### config.mk
export PLATFORM = asap7
export DESIGN_NAME = axis_stream_monitor
export DESIGN_NICKNAME = d
export VERILOG_FILES = /design/src/rtl/axis_stream_monitor.sv
export SDC_FILE = /design/constraint.sdc
export NUM_CORES = 1
export LEC_CHECK = 0
export BUFFER_PORTS_ARGS = -buffer_cell BUFx2_ASAP7_75t_R
export CORE_MARGIN = 1
export CORE_UTILIZATION = 64
export CORNER = BC
export DETAILED_ROUTE_END_ITERATION = 6
export GPL_TIMING_DRIVEN = 1
export PLACE_DENSITY = 0.91
export SETUP_SLACK_MARGIN = 50.0
export SKIP_CTS_REPAIR_TIMING = 1
export SLEW_MARGIN = 20
export SYNTH_ARGS = -nofsm -noshare
export SYNTH_HDL_FRONTEND = slang
export SYNTH_SLANG_ARGS = --single-unit
### constraint.sdc
# times in ps, capacitances in fF
create_clock -name aclk -period 910 [get_ports aclk]
set_input_delay 45.5 -clock aclk [delete_from_list [all_inputs] [get_ports aclk]]
set_output_delay 45.5 -clock aclk [all_outputs]
set_load 1 [all_outputs]
### src/rtl/axis_stream_monitor.sv
// Passive AXI4-Stream protocol monitor: handshake/payload stability, stall limit,
// TSTRB/TKEEP legality and per-TDEST packet statistics. Optional interleave check: AXIS_STREAM_MONITOR_INTERLEAVE_CHK_EN.
module axis_stream_monitor #(
  parameter int N             = 4,
  parameter int I             = 1,
  parameter int D             = 4,
  parameter int U             = 1,
  parameter int NUM_CH        = 4,
  parameter int MAXWAITS      = 16,
  parameter int MAX_PKT_BEATS = 1024,
  parameter int LEN_W         = 16,
  localparam int CH_W         = $clog2(NUM_CH),
  localparam int CHO_W        = (CH_W > 0) ? CH_W : 1,
`ifdef AXIS_STREAM_MONITOR_INTERLEAVE_CHK_EN
  localparam int E            = 7
`else
  localparam int E            = 6
`endif
) (
  input  logic               aclk,
  input  logic               aresetn,
  input  logic               tvalid,
  input  logic               tready,
  input  logic [8*N-1:0]     tdata,
  input  logic [N-1:0]       tstrb,
  input  logic [N-1:0]       tkeep,
  input  logic               tlast,
  input  logic [I-1:0]       tid,
  input  logic [D-1:0]       tdest,
  input  logic [U-1:0]       tuser,
  input  logic               clear,
  output logic [E-1:0]       err_pulse,
  output logic [E-1:0]       err_sticky,
  output logic [2:0]         first_err,
  output logic               pkt_done,
  output logic [LEN_W-1:0]   last_pkt_len,
  output logic [CHO_W-1:0]   last_pkt_ch,
  output logic [31:0]        pkt_count
);

  localparam int PW = 10*N + 1 + I + D + U;
  localparam int SW = (MAXWAITS > 0) ? $clog2(MAXWAITS + 1) : 1;

  logic [PW-1:0]    payload;
  logic [PW-1:0]    payload_reg;
  logic             hs;
  logic             pend;
  logic             pend_reg;
  logic             first_reg;
  logic [SW-1:0]    stall_reg;
  logic [CHO_W-1:0] ch;
  logic [LEN_W-1:0] beat_cnt [NUM_CH];
  logic [LEN_W-1:0] cur_cnt;
  logic [LEN_W-1:0] cur_sat;
  logic [LEN_W:0]   cur_inc;
  logic             len_over;
  logic             wait_hit;
  logic [E-1:0]     err_next;
  logic [2:0]       low_idx;

  assign payload = {tdata, tstrb, tkeep, tlast, tid, tdest, tuser};
  assign hs      = tvalid & tready;
  assign pend    = tvalid & ~tready;

  generate
    if (NUM_CH > 1) begin : g_idx
      assign ch = tdest[CHO_W-1:0];
    end else begin : g_one
      assign ch = '0;
    end
  endgenerate

  assign cur_cnt  = beat_cnt[ch];
  assign cur_inc  = {1'b0, cur_cnt} + (LEN_W+1)'(1);
  assign cur_sat  = (&cur_cnt) ? cur_cnt : cur_inc[LEN_W-1:0];
  assign len_over = cur_inc > (LEN_W+1)'(MAX_PKT_BEATS);
  // Fires on the stall cycle that brings the counter to MAXWAITS; saturation keeps it single-shot.
  assign wait_hit = (MAXWAITS != 0) && pend && (stall_reg == SW'(MAXWAITS - 1));

  generate
    for (genvar gi = 0; gi < NUM_CH; gi++) begin : g_ch
      logic [LEN_W-1:0] cnt_reg;
      always_ff @(posedge aclk or negedge aresetn) begin
        if (!aresetn) begin
          cnt_reg <= '0;
        end else if (hs && (ch == CHO_W'(gi))) begin
          cnt_reg <= tlast ? '0 : cur_sat;
        end
      end
      assign beat_cnt[gi] = cnt_reg;
    end
  endgenerate

`ifdef AXIS_STREAM_MONITOR_INTERLEAVE_CHK_EN
  logic [NUM_CH-1:0] open_reg;
  logic [NUM_CH-1:0] ch_onehot;
  logic              il_err;

  assign ch_onehot = NUM_CH'(1) << ch;
  assign il_err    = hs & (|(open_reg & ~ch_onehot));

  always_ff @(posedge aclk or negedge aresetn) begin
    if (!aresetn) begin
      open_reg <= '0;
    end else if (hs) begin
      open_reg <= tlast ? (open_reg & ~ch_onehot) : (open_reg | ch_onehot);
    end
  end
`endif

  always_comb begin
    err_next    = '0;
    err_next[0] = pend_reg & ~tvalid;
    err_next[1] = pend_reg & tvalid & (payload != payload_reg);
    err_next[2] = wait_hit;
    err_next[3] = tvalid & (|(tstrb & ~tkeep));
    err_next[4] = hs & len_over;
    err_next[5] = first_reg & tvalid;
`ifdef AXIS_STREAM_MONITOR_INTERLEAVE_CHK_EN
    err_next[6] = il_err;
`endif
  end

  always_comb begin
    low_idx = '0;
    for (int k = E - 1; k >= 0; k--) begin
      if (err_next[k]) low_idx = 3'(k);
    end
  end

  always_ff @(posedge aclk or negedge aresetn) begin
    if (!aresetn) begin
      first_reg    <= 1'b1;
      pend_reg     <= 1'b0;
      payload_reg  <= '0;
      stall_reg    <= '0;
      err_pulse    <= '0;
      err_sticky   <= '0;
      first_err    <= '0;
      pkt_done     <= 1'b0;
      last_pkt_len <= '0;
      last_pkt_ch  <= '0;
      pkt_count    <= '0;
    end else begin
      first_reg   <= 1'b0;
      pend_reg    <= pend;
      payload_reg <= payload;

      if (!tvalid || hs) begin
        stall_reg <= '0;
      end else if (stall_reg != SW'(MAXWAITS)) begin
        stall_reg <= stall_reg + SW'(1);
      end

      err_pulse  <= err_next;
      err_sticky <= clear ? err_next : (err_sticky | err_next);
      if ((err_next != '0) && ((err_sticky == '0) || clear)) begin
        first_err <= low_idx;
      end else if (clear) begin
        first_err <= '0;
      end

      pkt_done <= hs & tlast;
      // A packet completing in the clear cycle is kept, like a same-cycle error.
      if (hs && tlast) begin
        last_pkt_len <= cur_sat;
        last_pkt_ch  <= ch;
        if (clear) begin
          pkt_count <= 32'd1;
        end else if (pkt_count != 32'hFFFF_FFFF) begin
          pkt_count <= pkt_count + 32'd1;
        end
      end else if (clear) begin
        last_pkt_len <= '0;
        last_pkt_ch  <= '0;
        pkt_count    <= '0;
      end
    end
  end

endmodule

==> tab_implementation.tex, run 1 <==
\begin{tabular}{lr}
\hline
Metric & Value \\
\hline
\multicolumn{2}{l}{\textbf{Run status}} \\
\quad Result of the run & complete, no violations \\
\multicolumn{2}{l}{\textbf{Global route}} \\
\quad Vias in the first global route & 8509 \\
\quad Remaining global-route overflow & 0 \\
\quad Maximum number of pins on one net before global-route repair & 105 \\
\quad Wire length of the first global-routing pass & 4155 um \\
\quad Global Route Usage Sum & 0.1129 \\
\multicolumn{2}{l}{\textbf{Worst setup path}} \\
\quad Nature of the critical path startpoint & input port \\
\quad Type of element capturing the critical path & register \\
\quad Critical path, cell by cell & BUFx2, BUFx2, AND2x2, NAND2x1, INVx1, OAI22x1, OR4x2, OR2x2, XNOR2x1, AND2x4 \\
\quad Startpoint-to-endpoint class of the critical path & in -> reg \\
\quad Register-to-register setup slack & 517 ps \\
\quad Required time at the worst-slack endpoint & 956 ps \\
\quad Slowest cell on the critical path & OAI22x1 \\
\quad Critical path's most frequent cell & BUFx2 \\
\quad CP max stage delay & 99 ps \\
\quad Critical register-to-register path endpoint & pkt\_count[15]\$\_DFFE\_PN0P\_ \\
\quad Largest fanout of any net on the critical path & 23 \\
\quad Startpoint of the worst register-to-register path & pkt\_count[3]\$\_DFFE\_PN0P\_ \\
\quad Critical Path Start & tvalid \\
\quad Data arrival time of the critical path & 480 ps \\
\quad Worst Reg2Reg Path Length in Cells & 9 \\
\quad Termination of the worst setup path & pkt\_count[15]\$\_DFFE\_PN0P\_ \\
\multicolumn{2}{l}{\textbf{Route}} \\
\quad DRT iter0 DRCs & 270 \\
\quad Antenna-violating nets left & 0 \\
\quad Residual DRC count & 0 \\
\quad Ratio of routed vias to standard cells & 7.279 \\
\quad Overall routed net length & 3080 um \\
\quad Via count & 10070 \\
\quad WL/cell & 2.227 um \\
\quad First-pass DRT Iterations & 4 \\
\multicolumn{2}{l}{\textbf{STA}} \\
\quad Largest clock skew in the final design & 4.893 ps \\
\quad Setup violations, final & 0 \\
\quad Final worst-path cycle share & 0.4759 \\
\quad Max-slew violations & 0 \\
\quad Peak clock frequency supported by timing & 2309 MHz \\
\quad Count of endpoints failing hold in the final timing report & 0 \\
\quad Slew Limit Headroom & 0.2558 \\
\quad Setup repair after global routing missed its margin & no \\
\quad Worst hold slack across all endpoints & 3.912 ps \\
\quad Final setup TNS & 0 ps \\
\quad Actual transition at the worst max-transition pin & 238.1 ps \\
\quad Final Critical Period & 433.1 ps \\
\multicolumn{2}{l}{\textbf{Finish}} \\
\quad Most common cell after layout, fill and taps aside & BUFx2 \\
\quad Area of combinational cells with multiple inputs & 59.92 sq um \\
\quad Post-layout net count & 1316 \\
\quad Share of post-route cells with drive strength above 1 & 0.3218 \\
\quad Area growth from synthesis to final layout & 21.20\% \\
\quad FILL cells & 869 \\
\quad Sequential cell area & 69.75 sq um \\
\quad Antenna cells & 0 \\
\quad Number of flip-flops under the largest register name & 64 \\
\quad Commonest cells after routing, fill and taps aside & BUFx2 (209), DFFASRHQNx1 (184), TIEHIx1 (184), NOR2x1 (102), INVx1 (101) \\
\multicolumn{2}{l}{\textbf{Floorplanning}} \\
\quad FP Rows & 53 \\
\quad Number of top-level design ports & 118 \\
\quad CORE AREA & 208.6 sq um \\
\quad Die width & 16.66 um \\
\quad Vertical die dimension & 16.66 um \\
\quad Floorplan die area & 277.4 sq um \\
\quad Starting Density & 0.6589 \\
\multicolumn{2}{l}{\textbf{Synth}} \\
\quad Proportion of netlist area held by the largest area contributor & 0.5074 \\
\quad Biggest area contributors in the synthesized netlist & DFFASRHQNx1 (51\%), NOR2x1 (6.5\%), AO21x1 (5.9\%) \\
\quad Synth Area per Inst & 0.1538 sq um \\
\quad Yosys cell types & 40 \\
\quad Number of register bits inferred by synthesis & 184 \\
\quad Cell taking the most area after synthesis & DFFASRHQNx1 \\
\quad Cells after Synth & 894 \\
\quad Register area share after synthesis & 0.5074 \\
\quad Yosys warning total & 1 \\
\quad Synthesized area & 137.5 sq um \\
\multicolumn{2}{l}{\textbf{Placed design}} \\
\quad Post-DP HPWL & 1801 um \\
\quad Buffers added on ports & 117 \\
\quad Final estimated routing congestion in global placement & 0.5815 \\
\multicolumn{2}{l}{\textbf{Clock network}} \\
\quad Clock tree from TritonCTS & built \\
\quad Level count of the clock H-tree & 4 \\
\quad Clk buf depth & 2 \\
\quad Clk Latency, worst-skew pair & 65 ps \\
\quad Number of buffers created by CTS & 17 \\
\quad Worst-path clk slew & 16 ps \\
\quad Total number of clock tree sinks & 184 \\
\quad Cell chosen for the clock root & BUFx4 \\
\multicolumn{2}{l}{\textbf{Power}} \\
\quad Switch share & 0.3314 \\
\quad Power dissipated by switching net loads & 0.0002389 W \\
\quad Combinational group share of total power & 0.246 \\
\quad Worst vdd ir & 1.480 mV \\
\quad Pleak & 77.87 nW \\
\quad Cell Int Power & 0.0004818 W \\
\quad Part of the total power dissipated in the clock network & 0.352 \\
\quad Share of power burned in registers & 0.402 \\
\quad Power density over the cells & 4326 mW/mm\^{}2 \\
\multicolumn{2}{l}{\textbf{Min path}} \\
\quad Worst hold-check path type & in -> reg \\
\multicolumn{2}{l}{\textbf{Run}} \\
\quad Number of maximum-capacitance constraint violations & 0 \\
\hline
\end{tabular}
per-stage QoR:
step | power (W) | area, sq um | util | setup slack (ps) | std cells
after floorplan | 0.0004262 | 145.5 | - | 601.6 | 1077
after global placement | 0.0004537 | 154.0 | 0.7383 | 438.1 | 1259
after detailed placement | 0.0004564 | 154.0 | 0.7383 | 435.4 | 1259
after CTS | 0.0007038 | 159.9 | 0.7665 | 494.4 | 1291
after global routing | 0.0007379 | 166.6 | 0.7986 | 464.9 | 1383
final | 0.0007207 | 166.6 | 0.7986 | 476.9 | 1383
kinds of logic (layout without fill, tap and decap cells):
| family | count (synthesis) | count (layout) | synth area share |
|---|---|---|---|
| AOI/OAI and AO/OA | 221 | 221 | 0.1877 |
| and+or+nand+nor | 297 | 297 | 0.1944 |
| xor gates and xnor gates | 46 | 46 | 0.05377 |
| DFF | 184 | 184 | 0.5074 |
| other | 2 | 185 | 0.0006363 |
| buffers and inverters | 144 | 344 | 0.05610 |
worst min-delay path by stage:
stage	slack, ps	start	endpoint	depth (start not counted)
2_1_floorplan	20	aresetn	first_reg$_DFF_PN1_	0
3_3_place_gp	41	pkt_count[10]$_DFFE_PN0P_	pkt_count[10]$_DFFE_PN0P_	1
3_5_place_dp	42	pkt_count[10]$_DFFE_PN0P_	pkt_count[10]$_DFFE_PN0P_	1
4_1_cts	-19	tdata[7]	payload_reg[22]$_DFF_PN0_	1
5_1_grt	2	tdata[11]	payload_reg[26]$_DFF_PN0_	3
6_report	4	tdata[11]	payload_reg[26]$_DFF_PN0_	3
power groups by stage:
stage / combinational, W / clock [W] / sequential, W
2_1_floorplan: 0.000136 / 0 / 0.000291
3_3_place_gp: 0.000160 / 0 / 0.000293
3_5_place_dp: 0.000163 / 0 / 0.000294
4_1_cts: 0.000164 / 0.000251 / 0.000289
5_1_grt: 0.000184 / 0.000263 / 0.000291
6_report: 0.000177 / 0.000254 / 0.000290
worst max-delay path: cells and delay by family:
kind / cells / cell delay (ps)
buffers and inverters: 3 / 127
xor gates and xnor gates: 1 / 17
and+or+nand+nor: 5 / 178
AOI/OAI and AO/OA: 1 / 99
area by class of cell:
| class | instances | share of cell area |
|---|---|---|
| flip-flops and latches | 184 | 0.4186 |
| tie cells | 185 | 0.04856 |
| inverters | 102 | 0.02686 |
| repair buffers | 210 | 0.09249 |
| well taps | 106 | 0.01855 |
| clock inverters | 11 | 0.01111 |
| multi-input cells | 564 | 0.3596 |
| clock buffers | 21 | 0.02415 |
routing by layer:
metal | up-vias | wire, um | global-route usage | part of all wire
M5 | 0 | 101 | 0.03090 | 0.033
M6 | 0 | 0 | 0 | 0
M7 | - | 0 | 0 | 0
M4 | 101 | 405 | 0.02536 | 0.13
M3 | 994 | 1629 | 0.2187 | 0.53
M2 | 5439 | 943 | 0.2843 | 0.31
M1 | 3533 | - | - | -
Yosys cell counts (all sizes together):
library cell / instances
OA211: 18
OA222: 2
TIEHI: 1
OR5: 4
AO211: 17
OAI21: 32
OA21: 20
NAND3: 1
XNOR2: 9
AOI21: 11
AND4: 16
NOR2: 102
DFFASRHQN: 184
OR4: 13
XOR2: 37
INV: 102
BUF: 42
AOI221: 1
OAI22: 3
AO22: 6
AO31: 2
AO32: 5
AOI211: 4
OA22: 3
OR3: 36
AOI22: 4
TIELO: 1
AND5: 2
OR2: 20
NAND2: 40
AO21: 93
AND2: 40
AND3: 23
Note: power is estimated with default switching activity, not from simulation.
==> run 2, diff against run 1 <==
CORE_UTILIZATION = 59   (was 64)
PLACE_DENSITY = 0.86   (was 0.91)
clock period = 450 ps   (was 910 ps; I/O delays follow)
==> run 2 against run 1 <==
The flow now finishes with violations (hold timing); register-to-register slack got worse by 420 ps; routed wire length increased by 6.9%; non-clock buffer count increased by 105; sequential power increased by 100%; die area increased by 7.4%; cell area increased by 5.0%; clock skew increased by 1.6 ps; core utilization decreased by 3.9 points; via count increased by 4.7%; largest cell class unchanged; highest routed layer is now M7.
==> tab_implementation.tex, run 2 (same netlist as run 1, synthesis figures left out) <==
\begin{tabular}{lr}
\hline
Metric & Value \\
\hline
\multicolumn{2}{l}{\textbf{Finish}} \\
\quad Number of flip-flops under the largest register name & 64 (unchanged) \\
\quad Most common cell after layout, fill and taps aside & BUFx2 \\
\quad Commonest cells after routing, fill and taps aside & BUFx2 (307), DFFASRHQNx1 (184), TIEHIx1 (184), NOR2x1 (102), INVx1 (101) \\
\quad Post-layout net count & 1421 (+8.0\%) \\
\quad Area growth from synthesis to final layout & 27.30\% \\
\quad Fin cells & 1494 (+8.0\%) \\
\quad Core utilization of the finished layout & 0.7601 (-0.03853) \\
\quad Antenna cells & 0 (unchanged) \\
\quad FILL cells & 921 (+6.0\%) \\
\quad Share of post-route cells with drive strength above 1 & 0.3734 (+0.05152) \\
\multicolumn{2}{l}{\textbf{Worst setup path}} \\
\quad Register-to-register setup slack & 97 ps (-421 ps) \\
\quad Type of element capturing the critical path & register \\
\quad Largest fanout of any net on the critical path & 10 (-57\%) \\
\quad Worst Reg2Reg Path Length in Cells & 9 (unchanged) \\
\quad Startpoint of the worst register-to-register path & pkt\_count[3]\$\_DFFE\_PN0P\_ \\
\quad Critical register-to-register path endpoint & pkt\_count[15]\$\_DFFE\_PN0P\_ \\
\quad Critical path, cell by cell & OR5x1, OR5x1, OR3x1, OR5x1, OAI22x1, OR4x2, OR2x2, XNOR2x1, AND2x4 \\
\quad Startpoint-to-endpoint class of the critical path & reg -> reg \\
\quad Slowest cell on the critical path & DFFASRHQNx1 \\
\quad Critical Path Start & pkt\_count[3]\$\_DFFE\_PN0P\_ \\
\quad Data arrival time of the critical path & 403 ps (-76 ps) \\
\quad Critical path's most frequent cell & OR5x1 \\
\quad Required time at the worst-slack endpoint & 500 ps (-456 ps) \\
\quad CP max stage delay & 51 ps (-48 ps) \\
\quad Nature of the critical path startpoint & register \\
\quad Termination of the worst setup path & pkt\_count[15]\$\_DFFE\_PN0P\_ \\
\multicolumn{2}{l}{\textbf{Clock network}} \\
\quad Clock tree from TritonCTS & built \\
\quad Number of buffers created by CTS & 17 (unchanged) \\
\quad Total number of clock tree sinks & 184 (unchanged) \\
\quad Clk Latency, worst-skew pair & 67 ps (+2 ps) \\
\quad Cell chosen for the clock root & BUFx4 \\
\quad Clk buf depth & 2 (unchanged) \\
\quad Level count of the clock H-tree & 4 (unchanged) \\
\quad Worst-path clk slew & 16 ps (about the same) \\
\multicolumn{2}{l}{\textbf{STA}} \\
\quad Worst Setup Slack, final & 96.91 ps (-380.0 ps) \\
\quad Actual transition at the worst max-transition pin & 236.6 ps (-1.582 ps) \\
\quad Slew Limit Headroom & 0.2608 (+0.004943) \\
\quad Setup violations, final & 0 (unchanged) \\
\quad Final worst-path cycle share & 0.7846 \\
\quad Count of endpoints failing hold in the final timing report & 14 (+14) \\
\quad Final setup TNS & 0 ps (unchanged) \\
\quad Setup repair after global routing missed its margin & no \\
\quad Final Critical Period & 353.1 ps \\
\quad Max-slew violations & 0 (unchanged) \\
\quad Largest clock skew in the final design & 6.540 ps (+1.647 ps) \\
\quad Peak clock frequency supported by timing & 2832 MHz \\
\quad Worst hold slack across all endpoints & -12.30 ps (-16.21 ps) \\
\multicolumn{2}{l}{\textbf{Global route}} \\
\quad Vias in the first global route & 8454 (-0.65\%) \\
\quad Global Route Usage Sum & 0.1033 (-0.009627) \\
\quad Wire length of the first global-routing pass & 4107 um (-1.2\%) \\
\quad Remaining global-route overflow & 0 (unchanged) \\
\quad Maximum number of pins on one net before global-route repair & 91 (-13\%) \\
\multicolumn{2}{l}{\textbf{Route}} \\
\quad DR WL M3 & 1730 um (+6.2\%) \\
\quad Overall routed net length & 3293 um (+6.9\%) \\
\quad DRT iter0 DRCs & 324 (+20\%) \\
\quad Residual DRC count & 0 (unchanged) \\
\quad Via count & 10540 (+4.7\%) \\
\quad Wire length on M2 & 975 um (+3.4\%) \\
\quad Antenna-violating nets left & 0 (unchanged) \\
\quad Detail Route M4 WL & 408 um (+0.74\%) \\
\quad First-pass DRT Iterations & 4 (unchanged) \\
\quad WL/cell & 2.204 um (-1.0\%) \\
\quad Ratio of routed vias to standard cells & 7.054 (-3.1\%) \\
\multicolumn{2}{l}{\textbf{Placed design}} \\
\quad Final estimated routing congestion in global placement & 0.5815 (unchanged) \\
\quad Post-DP HPWL & 1801 um (about the same) \\
\quad Setup WS pre-CTS & 94.44 ps (-341.0 ps) \\
\quad Cell total after placement & 1272 (+1.0\%) \\
\quad Buffers added on ports & 117 (unchanged) \\
\multicolumn{2}{l}{\textbf{Floorplanning}} \\
\quad Floorplan die area & 298.0 sq um (+7.4\%) \\
\quad Vertical die dimension & 17.26 um (+3.7\%) \\
\quad Die width & 17.26 um (+3.7\%) \\
\quad Starting Density & 0.5971 (-0.06183) \\
\quad Number of top-level design ports & 118 (unchanged) \\
\quad CORE AREA & 230.2 sq um (+10\%) \\
\quad FP Rows & 56 (+5.7\%) \\
\multicolumn{2}{l}{\textbf{Run status}} \\
\quad Failing checks & hold timing \\
\quad Result of the run & finished, violations left \\
\multicolumn{2}{l}{\textbf{Power}} \\
\quad Worst vdd ir & 3.713 mV (+150\%) \\
\quad Pleak & 82.83 nW (+6.4\%) \\
\quad Power density over the cells & 8531 mW/mm\^{}2 (+97\%) \\
\multicolumn{2}{l}{\textbf{Run}} \\
\quad Number of maximum-capacitance constraint violations & 0 (unchanged) \\
\multicolumn{2}{l}{\textbf{Min path}} \\
\quad Worst hold-check path type & in -> async \\
\hline
\end{tabular}
## run 2: cell count changes in the layout (fill, tap and decap cells not counted)
cell	previous run	this run
BUFx8	2	0
BUFx3	0	7
INVx5	1	4
INVx4	2	1
BUFx2	209	307
CKINVDCx6p67	0	3
CKINVDCx5p33	4	1
INVx3	4	2
CKINVDCx8	0	2
## run 2: per-stage QoR
step | area, sq um | power, W
after global placement | 154.8 | 0.0009193
after CTS | 161.2 | 0.001435
after detailed placement | 154.8 | 0.0009233
after global routing | 175.0 | 0.001527
final | 175.0 | 0.001493
after floorplan | 145.5 | 0.0008619
## run 2: how the worst min path moves through the flow
stage	start	endpoint	slack, ps	cells after the start
2_1_floorplan	aresetn	first_reg$_DFF_PN1_	-3	0
3_3_place_gp	tdata[5]	payload_reg[20]$_DFF_PN0_	25	1
3_5_place_dp	tdata[23]	payload_reg[38]$_DFF_PN0_	25	1
4_1_cts	tdata[11]	payload_reg[26]$_DFF_PN0_	-44	1
5_1_grt	aresetn	payload_reg[13]$_DFF_PN0_	-6	2
6_report	aresetn	payload_reg[13]$_DFF_PN0_	-12	2
## run 2: critical path, delay by kind of cell (launching register included)
kind	cells	cell delay, ps
AND/OR/NAND/NOR	7	229
flip-flops	1	51
AO/OA/AOI/OAI	1	39
XOR/XNOR	1	17
## run 2: layout make-up
cell class | instances | area, sq um | share of cell area
clock buffers | 19 | 3.674 | 0.02099
clock inverters | 13 | 2.654 | 0.01516
inverters | 102 | 4.476 | 0.02558
multi-input cells | 564 | 59.92 | 0.3424
flip-flops and latches | 184 | 69.75 | 0.3986
well taps | 112 | 3.266 | 0.01866
tie cells | 185 | 8.092 | 0.04624
repair buffers | 315 | 23.17 | 0.1324
## run 2: power by group
group          switching, W  internal, W
registers         0.0000560     0.000532
logic              0.000186     0.000192
clock network      0.000273     0.000254
## run 2: metal layers
layer,GRT usage,share of wire,vias to the layer above
M1,-,-,3743
M2,0.2533,0.30,5694
M3,0.2039,0.53,971
M4,0.02305,0.12,126
M5,0.03018,0.050,2
M6,0,0,2
M7,0,0.0036,-
==> run 3, diff against run 2 <==
clock period = 370 ps   (was 450 ps; I/O delays follow)
==> run 3 against run 2 <==
Largest cell class unchanged; the run still ends with hold timing unresolved; critical path type unchanged; routed wire length up 4.4%; cell count is 2.8% higher; worst hold slack gained 12 ps; via count grew 2.9%; combinational power rose by 25%; cell area up 2.2%.
==> tab_implementation.tex, run 3 (same netlist as run 1, synthesis figures left out) <==
\begin{tabular}{lr}
\hline
Metric & Value \\
\hline
\multicolumn{2}{l}{\textbf{Power}} \\
\quad Sum of internal, switching and leakage power & 0.001828 W (+22\%) \\
\quad Power density over the cells & 10220 mW/mm\^{}2 (+20\%) \\
\quad Worst vdd ir & 4.615 mV (+24\%) \\
\quad Pleak & 85.90 nW (+3.7\%) \\
\multicolumn{2}{l}{\textbf{Worst setup path}} \\
\quad Type of element capturing the critical path & register \\
\quad Register-to-register setup slack & 57 ps (-39 ps) \\
\quad Largest fanout of any net on the critical path & 5 (-5) \\
\quad CP max stage delay & 49 ps (-2 ps) \\
\quad Critical register-to-register path endpoint & pkt\_count[15]\$\_DFFE\_PN0P\_ \\
\quad Nature of the critical path startpoint & register \\
\quad Critical path's most frequent cell & OR5x1 \\
\quad Startpoint-to-endpoint class of the critical path & reg -> reg \\
\quad Worst Reg2Reg Path Length in Cells & 9 (unchanged) \\
\quad Startpoint of the worst register-to-register path & pkt\_count[1]\$\_DFFE\_PN0P\_ \\
\quad Critical path, cell by cell & OR5x1, OR5x1, OR3x1, OR5x1, OAI22x1, OR4x2, OR2x2, XNOR2x1, AND2x4 \\
\quad Slowest cell on the critical path & DFFASRHQNx1 \\
\quad CP delay by family, top & simple AND/OR/NAND/NOR gates \\
\quad Data arrival time of the critical path & 363 ps (-40 ps) \\
\quad Required time at the worst-slack endpoint & 420 ps (-80 ps) \\
\quad Buf+Inv Stages, Crit Path & 0 (unchanged) \\
\multicolumn{2}{l}{\textbf{Finish}} \\
\quad Fin cells & 1536 (+2.8\%) \\
\quad Post-layout net count & 1463 (+3.0\%) \\
\quad Share of post-route cells with drive strength above 1 & 0.3919 (+0.01848) \\
\quad Area growth from synthesis to final layout & 30.10\% \\
\quad Commonest cells after routing, fill and taps aside & BUFx2 (329), DFFASRHQNx1 (184), TIEHIx1 (184), NOR2x1 (102), INVx1 (101) \\
\quad Number of flip-flops under the largest register name & 64 (unchanged) \\
\quad FILL cells & 913 (-0.87\%) \\
\quad Antenna cells & 0 (unchanged) \\
\quad Most common cell after layout, fill and taps aside & BUFx2 \\
\multicolumn{2}{l}{\textbf{Clock network}} \\
\quad Clk Latency, worst-skew pair & 66 ps (about the same) \\
\quad Clk buf depth & 2 (unchanged) \\
\quad Level count of the clock H-tree & 4 (unchanged) \\
\quad Clock tree from TritonCTS & built \\
\quad Cell chosen for the clock root & BUFx4 \\
\quad Number of buffers created by CTS & 17 (unchanged) \\
\quad Total number of clock tree sinks & 184 (unchanged) \\
\quad Worst-path clk slew & 17 ps (about the same) \\
\multicolumn{2}{l}{\textbf{Run status}} \\
\quad Result of the run & finished, violations left \\
\quad Failing checks & hold timing \\
\multicolumn{2}{l}{\textbf{Floorplanning}} \\
\quad Vertical die dimension & 17.26 um (unchanged) \\
\quad FP Rows & 56 (unchanged) \\
\quad Starting Density & 0.5971 (unchanged) \\
\quad Die width & 17.26 um (unchanged) \\
\quad Number of top-level design ports & 118 (unchanged) \\
\quad CORE AREA & 230.2 sq um (unchanged) \\
\quad Floorplan die area & 298.0 sq um (unchanged) \\
\multicolumn{2}{l}{\textbf{STA}} \\
\quad Final setup TNS & 0 ps (unchanged) \\
\quad Max-slew violations & 0 (unchanged) \\
\quad Peak clock frequency supported by timing & 3200 MHz (+13\%) \\
\quad Worst hold slack across all endpoints & -0.3444 ps (+11.95 ps) \\
\quad Setup repair after global routing missed its margin & no \\
\quad Slew Limit Headroom & 0.4013 (+0.1406) \\
\quad Final worst-path cycle share & 0.8446 (+0.05996) \\
\quad Count of endpoints failing hold in the final timing report & 1 (-13) \\
\quad Setup violations, final & 0 (unchanged) \\
\quad Worst Setup Slack, final & 57.50 ps (-39.42 ps) \\
\quad Final Critical Period & 312.5 ps (-40.58 ps) \\
\quad Actual transition at the worst max-transition pin & 191.6 ps (-44.99 ps) \\
\quad Largest clock skew in the final design & 5.554 ps (-0.9864 ps) \\
\multicolumn{2}{l}{\textbf{Placed design}} \\
\quad Final estimated routing congestion in global placement & 0.5771 (-0.76\%) \\
\quad Post-DP HPWL & 1857 um (+3.1\%) \\
\quad Buffers added on ports & 117 (unchanged) \\
\quad Setup WS pre-CTS & 41.46 ps (-52.98 ps) \\
\quad Cell total after placement & 1283 (+0.86\%) \\
\multicolumn{2}{l}{\textbf{Route}} \\
\quad Antenna-violating nets left & 0 (unchanged) \\
\quad WL/cell & 2.238 um (+1.5\%) \\
\quad Residual DRC count & 0 (unchanged) \\
\quad First-pass DRT Iterations & 4 (unchanged) \\
\quad Via count & 10850 (+2.9\%) \\
\quad Ratio of routed vias to standard cells & 7.061 (+0.11\%) \\
\quad DRT iter0 DRCs & 246 (-24\%) \\
\quad Overall routed net length & 3437 um (+4.4\%) \\
\multicolumn{2}{l}{\textbf{Run}} \\
\quad Number of maximum-capacitance constraint violations & 0 (unchanged) \\
\multicolumn{2}{l}{\textbf{Global route}} \\
\quad Remaining global-route overflow & 0 (unchanged) \\
\quad Vias in the first global route & 8421 (-0.39\%) \\
\quad Wire length of the first global-routing pass & 4092 um (-0.37\%) \\
\quad Maximum number of pins on one net before global-route repair & 75 (-18\%) \\
\quad Global Route Usage Sum & 0.1033 (about the same) \\
\multicolumn{2}{l}{\textbf{Min path}} \\
\quad Worst hold-check path type & in -> async \\
\hline
\end{tabular}
-- run 3: cell types whose count changed in the layout (fill, tap and decap cells not counted), sizes merged --
| cell | change |
|---|---|
| CKINVDC | +2 |
| INV | -1 |
| BUF | +41 |
-- run 3: worst max-delay path by stage --
stage,cells past startpoint,slack (ps),from,end
2_1_floorplan,9,62,pkt_count[3]$_DFFE_PN0P_,pkt_count[15]$_DFFE_PN0P_
3_3_place_gp,9,43,pkt_count[3]$_DFFE_PN0P_,pkt_count[19]$_DFFE_PN0P_
3_5_place_dp,9,41,pkt_count[3]$_DFFE_PN0P_,pkt_count[19]$_DFFE_PN0P_
4_1_cts,9,36,pkt_count[3]$_DFFE_PN0P_,pkt_count[19]$_DFFE_PN0P_
5_1_grt,9,50,pkt_count[1]$_DFFE_PN0P_,pkt_count[15]$_DFFE_PN0P_
6_report,9,57,pkt_count[1]$_DFFE_PN0P_,pkt_count[15]$_DFFE_PN0P_
-- run 3: routing by layer --
layer | track usage | up-vias | share of wire | routed length (um)
M6 | 0 | 2 | 0 | 0
M4 | 0.02175 | 156 | 0.13 | 438
M7 | 0 | - | 0.0015 | 5
M3 | 0.2078 | 1073 | 0.53 | 1835
M5 | 0.02803 | 2 | 0.053 | 183
M1 | - | 3827 | - | -
M2 | 0.2521 | 5786 | 0.28 | 973
-- run 3: where the power goes --
group | switching (W) | internal, W
sequential | 0.0000670 | 0.000646
combinational | 0.000232 | 0.000241
clock | 0.000346 | 0.000296
total | 0.000645 | 0.00118
-- run 3: area by class of cell --
class,count,area [sq um],area share
Sequential cell,184,69.75,0.3900
Multi-Input combinational cell,564,59.92,0.3350
Timing Repair Buffer,357,26.64,0.1489
Tie cell,185,8.092,0.04524
Inverter,102,4.476,0.02503
Clock buffer,18,3.441,0.01924
Clock inverter,14,3.266,0.01826
Tap cell,112,3.266,0.01826
-- run 3: stage by stage --
stage	area [sq um]	utilization
finish	178.9	0.7768
global route	178.9	0.7768
CTS	162.6	0.7060
detailed placement	155.8	0.6769
global placement	155.8	0.6769
floorplan	145.5	-
-- run 3: worst register-to-register path, stage by stage, from the launching register on --
cell and delay (ps):
DFFASRHQNx1 49, OR5x1 38, OR5x1 41, OR3x1 31, OR5x1 44, OAI22x1 19, OR4x2 23, OR2x2 20
XNOR2x1 17, AND2x4 15
